--- src/rtl/mult_sequencer.sv ---
// Iterative radix-2 shift-add multiplier that borrows the shared N-bit ALU via alu_req/alu_gnt.
// Define MULT_SIGNED_EN to add the signed_op port and the two's-complement FIX cycle.
module mult_sequencer #(
  parameter int N = 32
) (
  input  logic         clk,
  input  logic         reset,
  input  logic         start,
  input  logic [N-1:0] a,
  input  logic [N-1:0] b,
`ifdef MULT_SIGNED_EN
  input  logic         signed_op,
`endif
  output logic         busy,
  output logic         done,
  output logic [N-1:0] hi,
  output logic [N-1:0] lo,
  output logic         alu_req,
  input  logic         alu_gnt,
  output logic [N-1:0] alu_a,
  output logic [N-1:0] alu_b,
  output logic [4:0]   alu_fn,
  input  logic [N-1:0] alu_r
);

  localparam int CW = (N > 1) ? $clog2(N) : 1;
  localparam logic [CW-1:0] LAST = CW'(N - 1);

`ifdef MULT_SIGNED_EN
  typedef enum logic [1:0] {IDLE = 2'd0, RUN = 2'd1, DONE = 2'd2, FIX = 2'd3} state_t;
`else
  typedef enum logic [1:0] {IDLE = 2'd0, RUN = 2'd1, DONE = 2'd2} state_t;
`endif

  state_t          state_q, state_d;
  logic [N-1:0]    mcand_q, mcand_d;
  logic [N-1:0]    hi_q, hi_d;
  logic [N-1:0]    lo_q, lo_d;
  logic [CW-1:0]   count_q, count_d;
  logic            carry;
  logic [2*N:0]    shifted;
`ifdef MULT_SIGNED_EN
  logic            neg_q, neg_d;
`endif

  always_ff @(posedge clk) begin
    if (reset) begin
      state_q <= IDLE;
      mcand_q <= '0;
      hi_q    <= '0;
      lo_q    <= '0;
      count_q <= '0;
`ifdef MULT_SIGNED_EN
      neg_q   <= 1'b0;
`endif
    end else begin
      state_q <= state_d;
      mcand_q <= mcand_d;
      hi_q    <= hi_d;
      lo_q    <= lo_d;
      count_q <= count_d;
`ifdef MULT_SIGNED_EN
      neg_q   <= neg_d;
`endif
    end
  end

  always_comb begin
    state_d = state_q;
    mcand_d = mcand_q;
    hi_d    = hi_q;
    lo_d    = lo_q;
    count_d = count_q;
    carry   = 1'b0;
    shifted = '0;
`ifdef MULT_SIGNED_EN
    neg_d   = neg_q;
`endif
    case (state_q)
      IDLE: begin
        if (start) begin
          mcand_d = a;
          lo_d    = b;
          hi_d    = '0;
          count_d = '0;
          state_d = RUN;
`ifdef MULT_SIGNED_EN
          neg_d   = 1'b0;
          if (signed_op) begin
            mcand_d = a[N-1] ? -a : a;
            lo_d    = b[N-1] ? -b : b;
            neg_d   = a[N-1] ^ b[N-1];
          end
`endif
        end
      end
      RUN: begin
        if (alu_gnt) begin
          // A wrapped ALU sum is smaller than hi; that is the lost carry-out bit.
          if (lo_q[0]) begin
            carry   = (alu_r < hi_q);
            shifted = {carry, alu_r, lo_q} >> 1;
          end else begin
            shifted = {1'b0, hi_q, lo_q} >> 1;
          end
          {hi_d, lo_d} = shifted[2*N-1:0];
          count_d      = count_q + CW'(1);
          if (count_q == LAST) begin
`ifdef MULT_SIGNED_EN
            state_d = neg_q ? FIX : DONE;
`else
            state_d = DONE;
`endif
          end
        end
      end
`ifdef MULT_SIGNED_EN
      FIX: begin
        {hi_d, lo_d} = -{hi_q, lo_q};
        state_d      = DONE;
      end
`endif
      DONE: begin
        state_d = IDLE;
      end
      default: begin
        state_d = IDLE;
      end
    endcase
  end

  always_comb begin
    busy    = (state_q != IDLE);
    done    = (state_q == DONE);
    alu_req = (state_q == RUN);
    alu_a   = (state_q == RUN) ? hi_q : '0;
    alu_b   = (state_q == RUN) ? mcand_q : '0;
    alu_fn  = 5'b00001;
    hi      = hi_q;
    lo      = lo_q;
  end

endmodule

--- config.mk ---
export PLATFORM = asap7
export DESIGN_NAME = mult_sequencer
export DESIGN_NICKNAME = d
export VERILOG_FILES = /design/src/rtl/mult_sequencer.sv
export SDC_FILE = /design/constraint.sdc
export NUM_CORES = 1
export LEC_CHECK = 0
export ABC_AREA = 1
export BUFFER_PORTS_ARGS = -buffer_cell BUFx2_ASAP7_75t_R
export CAP_MARGIN = 40
export CORE_ASPECT_RATIO = 0.5
export CORE_MARGIN = 1.2
export CORE_UTILIZATION = 47
export CORNER = BC
export DETAILED_ROUTE_END_ITERATION = 16
export PLACE_DENSITY = 0.78
export SLEW_MARGIN = 10
export SYNTH_ARGS = -nofsm -noshare
export SYNTH_HDL_FRONTEND = slang
export SYNTH_SLANG_ARGS = --single-unit
--- constraint.sdc ---
# times in ps, capacitances in fF
create_clock -name clk -period 180 [get_ports clk]
set_clock_uncertainty 10 [all_clocks]
set_input_delay 18 -clock clk [delete_from_list [all_inputs] [get_ports clk]]
set_output_delay 18 -clock clk [all_outputs]
set_load 10 [all_outputs]
==> results.tsv, run 1 <==
stage	metric	value	unit
min_path	Min-Delay Path Class	in2reg	
yosys	Post-Syn Instances	740	
sta	worst slew pin tran	75.4	ps
setup_path	Worst Path Max Fanout	11	
final_layout	Antenna Cells	0	
final_layout	filler cell count	721	
sta	Max Clk Rate	4.32	GHz
global_routing	GRT overflow	0	
setup_path	CP endpoint kind	output port	
clocking	Skew-Pair Late Insertion Delay	51	ps
power_and_ir_drop	VDD IR-drop max	8.29	mV
yosys	cell taking the most area after synthesis	DFFHQNx1	
sta	part of the cycle the worst path needs	128	%
placed_design	DP HPWL	1750	microns
floorplanning	core area	185	sq um
route	via count	9249	
power_and_ir_drop	power after layout	2.98	mW
setup_path	Worst Path Arrival	203	ps
yosys	cells taking the most area after synthesis	DFFHQNx1 (33%), NOR2x1 (13%), OA211x2 (6.4%)	
floorplanning	Die W	22.1	microns
power_and_ir_drop	Pwr Density	20100	nW/um^2
route	initial drt markers	185	
sta	Final Hold Viols	0	
power_and_ir_drop	Leak	108	nW
setup_path	R2R depth	10	
min_path	hold_sp	alu_r[29]	
sta	RSZ-0062 raised after global routing	yes	
yosys	Synth Warn #	1	
route	Routed wire per std cell	2.27	microns
sta	relative slew slack	76.4	%
power_and_ir_drop	power share of the sequential group	34.7	%
power_and_ir_drop	power share of the combinational group	44.4	%
clocking	clk buf depth	2	
route	Antenna Nets Post-Route	0	
sta	final slew viol count	0	
clocking	clk sink count	103	
yosys	#FFs+latches synth	103	
yosys	cell area after synthesis	90.8	sq um
floorplanning	row count	35	
yosys	most frequent cell after synthesis	NOR2x1	
yosys	register area share after synthesis	33.1	%
sta	final worst slack	-51.3	ps
floorplanning	die area	270	sq um
clocking	CTS Buf Count	9	
sta	post-layout minimum cycle time	231	ps
sta	Setup-failing EPs final	140	
setup_path	Crit Reg-Reg Startpoint	state_q[0]	
min_path	worst hold stages	4	
route	Routed Wire Length	2980	microns
floorplanning	Initial Util	49.0	%
floorplanning	I/O pin total	236	
clocking	CTS tree	built	
placed_design	routability cong.	0.549	
setup_path	reg2reg setup slack	-32	ps
final_layout	Area Growth Syn to Fin	63.2	%
yosys	Distinct cells, synth	37	
status	status	finished with violations	
route	DRC	0	
route	vias per cell	7.03	
sta	worst hold slack	3.72	ps
setup_path	R2R Path End	lo[23]	
clocking	Clock Tree Root	BUFx4	
final_layout	post-layout util	80.1	%
clocking	H-tree levels	3	
yosys	syn_area_per_cell	0.123	sq um
yosys	Yosys top cell area share	33.1	%
status	failing checks	setup timing	
final_layout	nets@finish	1340	
yosys	asr flop ratio synth	0	%
power_and_ir_drop	NetSw	1.10	mW
yosys	Main synth FF type	DFFHQNx1	
flow_run	number of max-cap violations	0	
floorplanning	Die Ht	12.2	microns
global_routing	GRT Total Usage	12.8	%
setup_path	critical path data required time	152	ps
setup_path	CP Class	reg2out	
global_routing	first-pass GRT wire length	4430	microns
yosys	top cells by count, synth	NOR2x1 (130), DFFHQNx1 (103), INVx1 (80)	
final_layout	multi-input logic area	55.1	sq um
final_layout	Reg area	30.1	sq um
setup_path	CP Launch Type	flop	
global_routing	vias in the first global route	8815	
placed_design	IO Port Bufs	230	
power_and_ir_drop	Switching Share	36.7	%
clocking	clk slew on worst S/H paths	24	ps
final_layout	share of cells above drive strength 1	65.4	%
min_path	Worst Hold Endpoint	hi[28]	
power_and_ir_drop	Int Power	1.89	mW
power_and_ir_drop	Clk pwr share	20.8	%
route	TritonRoute pass-1 iters	4	
global_routing	largest net degree at the start of global routing	36	
sequential cells by signal (all words and copies together) (netlist names):
signal / flops
lo: 32
hi: 32
mcand_q: 32
count_q: 5
state_q: 2
per-stage QoR:
step                      setup TNS (ps)  instance area, sq um  instances  setup WS, ps
after floorplan                    -13.2                  95.8        743         -1.23
after global placement              -311                   115       1058         -7.31
after detailed placement            -520                   115       1058         -11.1
after CTS                          -3650                   145       1291         -44.6
after global routing               -5007                   148       1315         -57.5
final                              -4237                   148       1315         -51.3
kinds of logic (layout without fill, tap and decap cells):
| kind of cell | Yosys count | in the layout | synth area share [%] |
|---|---|---|---|
| other | 2 | 5 | 0.0963 |
| AOI/OAI and AO/OA | 229 | 229 | 28.6 |
| DFF | 103 | 103 | 33.1 |
| and+or+nand+nor | 235 | 236 | 23.3 |
| buffers and inverters | 149 | 650 | 11.3 |
| xor gates and xnor gates | 17 | 17 | 3.00 |
| adders and majority gates | 5 | 5 | 0.722 |
layout by cell type (no fill, tap or decap), types with 6 or more instances in the layout:
master and instances:
BUFx12f 26, AO32x1 16, AO221x1 31, NAND2x1 53, NOR2x1 55, INVx1 71, OA211x2 50, BUFx3 100
XOR2x2 15, OAI21x1 11, AO21x1 39, AND2x2 35, INVx2 10, NOR2x2 76, BUFx4 11, BUFx6f 90
OA21x2 39, BUFx4f 19, INVx3 6, AOI21x1 42, DFFHQNx1 98, BUFx2 304
critical path, stage by stage (launching register included):
cell and delay, ps:
DFFHQNx1 47, INVx3 9, NAND2x2 12, BUFx6f 17, BUFx10 22, NOR2x2 12, BUFx4f 20
how the worst max path moves through the flow:
| stage | start | endpoint | slack, ps |
|---|---|---|---|
| final | state_q[0] | alu_b[10] | -51 |
| after floorplan | state_q[0] | alu_a[1] | -1 |
| after global routing | state_q[0] | alu_req | -57 |
| after detailed placement | state_q[0] | lo[6] | -11 |
| after CTS | state_q[0] | alu_a[18] | -45 |
| after global placement | state_q[0] | count_q[3] | -7 |
power by group through the flow:
stage                     Combinational, mW  Clock, mW  Sequential, mW
after floorplan                       0.782          0            1.06
after global placement                0.948          0            1.06
after detailed placement              0.956          0            1.06
after CTS                              1.26      0.621            1.03
after global routing                   1.36      0.643            1.04
final                                  1.33      0.622            1.04
routing by layer:
layer,vias up,GRT usage (%),wire length [microns]
M7,-,0,0
M6,0,0,0
M4,198,4.64,382
M5,0,4.05,167
M1,3463,-,-
M3,814,27.6,1520
M2,4774,25.6,912
timing repair:
action                     CTS  global route
setup buffers               40            25
pin swaps                   37             6
hold endpoints to repair    84             0
gates resized for setup    318            43
setup endpoints to repair  145           193
cloned                      18             5
hold buffers               160             0
layout make-up:
type | instances | area share (%)
Clock inverter | 3 | 0.364
Tap cell | 70 | 1.38
Inverter | 89 | 3.01
Timing Repair inverter | 4 | 0.354
Multi-Input combinational cell | 487 | 37.2
Sequential cell | 103 | 20.3
Timing Repair Buffer | 541 | 36.0
Tie cell | 5 | 0.147
Clock buffer | 13 | 1.31
(Power assumes the default switching activity.)
==> run 2, diff against run 1 <==
--- a/config.mk
+++ b/config.mk
@@ -8,7 +8,7 @@
 export ABC_AREA = 1
 export BUFFER_PORTS_ARGS = -buffer_cell BUFx2_ASAP7_75t_R
 export CAP_MARGIN = 40
-export CORE_ASPECT_RATIO = 0.5
+export CORE_ASPECT_RATIO = 0.8
 export CORE_MARGIN = 1.2
 export CORE_UTILIZATION = 47
 export CORNER = BC
==> results.tsv, run 2 (synthesis gave the netlist of run 1 again) <==
stage	metric	value	unit
setup_path	Crit Reg-Reg Startpoint	state_q[0]	
final_layout	share of cells above drive strength 1	64.9	%
min_path	worst hold stages	4	
route	M2 WL	1080	microns
floorplanning	die area	266	sq um
route	vias per cell	6.88	
route	M3 wire len	1520	microns
route	TritonRoute pass-1 iters	4	
final_layout	Antenna Cells	0	
sta	TNS Setup	-4193	ps
route	initial drt markers	234	
sta	relative slew slack	74.2	%
global_routing	GR M2 Demand/Resource	27.4	%
clocking	Clock Tree Root	BUFx4	
setup_path	R2R Path End	lo[12]	
clocking	H-tree levels	3	
power_and_ir_drop	power share of the sequential group	34.6	%
setup_path	critical path data required time	152	ps
placed_design	routability cong.	0.568	
min_path	hold_sp	alu_r[12]	
status	failing checks	setup timing	
route	DRC	0	
power_and_ir_drop	power share of the combinational group	44.5	%
final_layout	commonest non-fill, non-tap cells in the layout	BUFx2 (311), BUFx6f (109), DFFHQNx1 (99), BUFx3 (84)	
min_path	Min-Delay Path Class	in2reg	
global_routing	GR Layer Usage M4	5.36	%
sta	final worst slack	-46.9	ps
floorplanning	Die Ht	14.8	microns
floorplanning	row count	45	
floorplanning	Initial Util	48.2	%
route	via count	9169	
placed_design	IO Port Bufs	230	
setup_path	R2R depth	10	
global_routing	largest net degree at the start of global routing	44	
placed_design	DP HPWL	1780	microns
setup_path	Worst Path Arrival	199	ps
final_layout	Area Growth Syn to Fin	64.7	%
sta	Setup-failing EPs final	169	
power_and_ir_drop	NetSw	1.10	mW
flow_run	number of max-cap violations	0	
floorplanning	I/O pin total	236	
route	Routed Wire Length	3130	microns
power_and_ir_drop	Switching Share	36.7	%
sta	part of the cycle the worst path needs	126	%
sta	worst slew pin tran	82.6	ps
clocking	CTS tree	built	
route	Antenna Nets Post-Route	0	
setup_path	CP Class	reg2out	
floorplanning	Die W	17.9	microns
setup_path	CP Launch Type	flop	
global_routing	vias in the first global route	8309	
status	status	finished with violations	
sta	RSZ-0062 raised after global routing	yes	
power_and_ir_drop	VDD IR-drop max	12.5	mV
final_layout	nets@finish	1338	
route	Routed wire per std cell	2.35	microns
global_routing	GRT Total Usage	12.7	%
final_layout	commonest non-fill, non-tap cell in the layout	BUFx2	
min_path	Worst Hold Endpoint	hi[11]	
route	routed wl M4	397	microns
power_and_ir_drop	Int Power	1.89	mW
setup_path	CP endpoint kind	output port	
clocking	clk buf depth	2	
power_and_ir_drop	Clk pwr share	20.9	%
sta	Final Hold Viols	0	
global_routing	GRT overflow	0	
setup_path	Worst Path Max Fanout	6	
power_and_ir_drop	Pwr Density	20000	nW/um^2
clocking	CTS Buf Count	9	
global_routing	global routing's busiest layer	M2	
setup_path	reg2reg setup slack	-36	ps
sta	Max Clk Rate	4.41	GHz
sta	post-layout minimum cycle time	227	ps
global_routing	first-pass GRT wire length	4370	microns
sta	worst hold slack	4.05	ps
final_layout	filler cell count	782	
power_and_ir_drop	Leak	110	nW
clocking	Skew-Pair Late Insertion Delay	52	ps
global_routing	M3 usage	25.5	%
floorplanning	core area	188	sq um
clocking	clk slew on worst S/H paths	24	ps
sta	final slew viol count	0	
clocking	clk sink count	103	
[run 2: cell count changes in the layout (fill, tap and decap cells not counted), sizes merged]
cell,change
AND3,+1
BUF,-1
INV,-2
[run 2: critical path: stages (launching register included)]
cell	delay, ps
DFFHQNx1	47
INVx3	9
NAND2x2	17
BUFx6f	23
BUFx12f	18
NOR2x2	8
BUFx6f	17
[run 2: how the worst max path moves through the flow]
stage / slack [ps] / startpoint / cells past startpoint / endpoint
final: -47 / state_q[0] / 6 / alu_b[24]
after global routing: -53 / state_q[0] / 6 / alu_b[15]
after CTS: -44 / state_q[0] / 6 / alu_b[20]
after detailed placement: -9 / state_q[0] / 7 / lo[22]
after global placement: -6 / state_q[0] / 6 / alu_b[31]
after floorplan: -1 / state_q[0] / 6 / alu_a[1]
[run 2: power groups by stage]
stage                     registers, mW  logic, mW  clock network, mW
final                              1.03       1.33              0.625
after global routing               1.04       1.37              0.643
after CTS                          1.03       1.20              0.626
after detailed placement           1.07      0.959                  0
after global placement             1.07      0.955                  0
after floorplan                    1.06      0.782                  0
[run 2: repair_timing]
action	4_1_cts	5_1_grt
endpoints found under the hold margin	84	0
endpoints found under the setup margin	121	184
hold buffers	161	0
gates resized for setup	283	96
pin swaps	3	17
setup buffers	34	23
cloned	7	15
[run 2: routing by layer]
layer,up-vias,part of all wire (%)
M5,0,4.1
M6,0,0
M1,3461,-
M4,152,13
M3,709,49
M2,4847,35
M7,-,0
[run 2: area by class of cell]
class / count / area [sq um] / share of cell area [%]
multi-input cells: 488 / 55.1 / 36.8
repair buffers: 540 / 54.4 / 36.4
flip-flops and latches: 103 / 30.1 / 20.1
inverters: 89 / 4.49 / 3.00
well taps: 90 / 2.62 / 1.75
clock buffers: 13 / 1.94 / 1.30
clock inverters: 3 / 0.539 / 0.361
tie cells: 5 / 0.219 / 0.146
repair inverters: 2 / 0.190 / 0.127
[run 2: through the flow]
step                std cells  util [%]  area [sq um]  power [mW]  worst slack [ps]
floorplan                 743         -          95.8        1.84             -1.23
global route             1333      79.5           150        3.05             -53.3
finish                   1333      79.5           150        2.99             -46.9
CTS                      1301      76.0           143        2.86             -43.6
detailed placement       1083      61.8           116        2.02             -9.35
global placement         1083      61.8           116        2.02             -6.20
==> run 3, diff against run 2 <==
--- a/config.mk
+++ b/config.mk
@@ -5,7 +5,6 @@
 export SDC_FILE = /design/constraint.sdc
 export NUM_CORES = 1
 export LEC_CHECK = 0
-export ABC_AREA = 1
 export BUFFER_PORTS_ARGS = -buffer_cell BUFx2_ASAP7_75t_R
 export CAP_MARGIN = 40
 export CORE_ASPECT_RATIO = 0.8
@@ -13,7 +12,7 @@
 export CORE_UTILIZATION = 47
 export CORNER = BC
 export DETAILED_ROUTE_END_ITERATION = 16
-export PLACE_DENSITY = 0.78
+export PLACE_DENSITY = 0.79
 export SLEW_MARGIN = 10
 export SYNTH_ARGS = -nofsm -noshare
 export SYNTH_HDL_FRONTEND = slang
==> results.tsv, run 3 <==
stage	metric	value	unit
route	Antenna Nets Post-Route	0	
yosys	Yosys top cell area share	34.8	%
route	routed wl M4	389	microns
setup_path	reg2reg setup slack	-24	ps
final_layout	nets@finish	1217	
placed_design	DP Cell Count	1017	
clocking	CTS tree	built	
yosys	asr flop ratio synth	0	%
placed_design	DP Area	110	sq um
final_layout	commonest non-fill, non-tap cell in the layout	BUFx2	
setup_path	critical path buffer and inverter count	3	
setup_path	delay of the slowest critical-path stage	52	ps
route	TritonRoute pass-1 iters	5	
clocking	clk slew on worst S/H paths	24	ps
power_and_ir_drop	Leak	103	nW
yosys	Distinct cells, synth	36	
final_layout	post-layout util	77.0	%
power_and_ir_drop	Int Power	1.78	mW
sta	relative slew slack	74.9	%
yosys	Synth Warn #	1	
yosys	Post-Syn Instances	690	
yosys	Main synth FF type	DFFHQNx1	
setup_path	critical path data required time	152	ps
sta	RSZ-0062 raised after global routing	yes	
min_path	Min-Delay Path Class	in2reg	
floorplanning	I/O pin total	236	
floorplanning	Die Ht	14.5	microns
setup_path	CP Launch Type	flop	
final_layout	Cell Count, Final, Fillers Out	1209	
route	Routed wire per std cell	2.30	microns
setup_path	critical-path cell list	NAND2x2, BUFx6f, BUFx12f, NOR2x2, BUFx6f	
global_routing	GRT overflow	0	
power_and_ir_drop	power share of the combinational group	43.3	%
clocking	Clock Tree Root	BUFx4	
floorplanning	core area	179	sq um
floorplanning	Initial Util	48.2	%
global_routing	largest net degree at the start of global routing	41	
yosys	cell taking the most area after synthesis	DFFHQNx1	
yosys	register area share after synthesis	34.8	%
setup_path	Top cell by count, worst path	BUFx6f	
final_layout	Antenna Cells	0	
yosys	top cells by count, synth	DFFHQNx1 (103), AND2x2 (74), INVx1 (72), OA211x2 (72), BUFx2 (56)	
route	initial drt markers	282	
clocking	clk sink count	103	
status	failing checks	setup timing	
final_layout	filler cell count	751	
route	vias per cell	7.16	
setup_path	worst-path cell with the longest stage delay	DFFHQNx2	
floorplanning	Die W	17.5	microns
clocking	CTS Buf Count	9	
global_routing	vias in the first global route	7889	
setup_path	Top delay family on crit path	buffers and inverters	
placed_design	Place WS	-15.1	ps
power_and_ir_drop	Clk pwr share	20.0	%
yosys	cell area after synthesis	86.3	sq um
clocking	clk buf depth	2	
power_and_ir_drop	power share of the sequential group	36.7	%
final_layout	share of cells above drive strength 1	68.2	%
setup_path	CP endpoint kind	output port	
floorplanning	die area	255	sq um
route	M2 WL	914	microns
power_and_ir_drop	VDD IR-drop max	9.10	mV
setup_path	CP Class	reg2out	
global_routing	first-pass GRT wire length	4020	microns
floorplanning	row count	44	
placed_design	routability cong.	0.541	
final_layout	Reg area	30.1	sq um
setup_path	Worst Path Max Fanout	8	
placed_design	IO Port Bufs	230	
sta	final slew viol count	0	
final_layout	Area Growth Syn to Fin	59.7	%
sta	post-layout minimum cycle time	218	ps
route	M3 wire len	1360	microns
flow_run	number of max-cap violations	0	
yosys	most frequent cell after synthesis	DFFHQNx1	
sta	final worst slack	-38.5	ps
route	Routed Wire Length	2780	microns
yosys	syn_area_per_cell	0.125	sq um
sta	Setup-failing EPs final	166	
sta	worst hold slack	1.36	ps
route	DRC	0	
power_and_ir_drop	Switching Share	35.5	%
clocking	Skew-Pair Late Insertion Delay	51	ps
global_routing	GRT Total Usage	12.2	%
power_and_ir_drop	Pwr Density	20100	nW/um^2
sta	worst slew pin tran	80.2	ps
sta	Max Clk Rate	4.58	GHz
yosys	#FFs+latches synth	103	
placed_design	DP HPWL	1680	microns
status	status	finished with violations	
power_and_ir_drop	NetSw	0.983	mW
clocking	H-tree levels	3	
sta	part of the cycle the worst path needs	121	%
sta	Final Hold Viols	0	
route	via count	8657	
yosys	cells taking the most area after synthesis	DFFHQNx1 (35%), OA211x2 (9.7%), AND2x2 (7.5%)	
setup_path	Worst Path Arrival	190	ps
final_layout	multi-input logic area	52.2	sq um
final_layout	Final Cell Area	138	sq um
final_layout	commonest non-fill, non-tap cells in the layout	BUFx2 (277), DFFHQNx1 (101), BUFx6f (95), OA211x2 (72), INVx1 (69)	
-- run 3: tightest hold or removal path, cell delays in order --
cell	delay [ps]
BUFx2	13
AO21x1	15
AO32x1	17
AND2x2	13
-- run 3: path summary, 6_finish.rpt --
check	from	to	depth (start not counted)
max	state_q[1]	alu_b[26]	5
min	alu_r[4]	hi[3]	4
max reg2reg	state_q[0]	lo[15]	10
min reg2reg	hi[16]	hi[16]	1
-- run 3: routing by layer --
metal,vias to the layer above,track usage [%],part of all wire [%]
M2,4533,25.6,33
M4,143,6.05,14
M7,-,0,0
M3,724,24.3,49
M1,3257,-,-
M5,0,3.71,4.3
M6,0,0,0
-- run 3: final cells by class --
class	count	share of cell area, %
inverters	74	2.42
flip-flops and latches	103	21.8
clock inverters	3	0.339
multi-input cells	449	37.9
tie cells	5	0.159
well taps	88	1.86
repair buffers	475	34.3
clock buffers	12	1.21
-- run 3: timing repair --
| action | in CTS | in global routing |
|---|---|---|
| endpoints found under the setup margin | 166 | 184 |
| pin swaps | 28 | 54 |
| setup buffers | 19 | 14 |
| resized for setup | 181 | 173 |
| cloned | 10 | 8 |
| hold buffers | 128 | 1 |
| hold endpoints to repair | 55 | 1 |
-- run 3: logic make-up after synthesis --
group | count (synthesis) | synth area share (%)
adders and majority gates | 4 | 0.608
and+or+nand+nor | 225 | 23.4
AOI/OAI and AO/OA | 201 | 28.3
other | 2 | 0.101
xor gates and xnor gates | 17 | 3.16
DFF | 103 | 34.8
buffers and inverters | 138 | 9.62
-- run 3: power by group through the flow --
stage,Combinational (mW),Sequential [mW],Clock [mW]
global route,1.23,1.02,0.575
floorplan,0.702,1.04,0
CTS,1.12,1.01,0.555
detailed placement,0.901,1.04,0
finish,1.20,1.02,0.552
global placement,0.898,1.04,0
-- run 3: through the flow --
step           setup TNS, ps  total power [mW]
6_report               -3454              2.76
5_1_grt                -4507              2.82
4_1_cts                -3058              2.68
3_5_place_dp            -734              1.94
3_3_place_gp            -563              1.94
2_1_floorplan          -1751              1.74
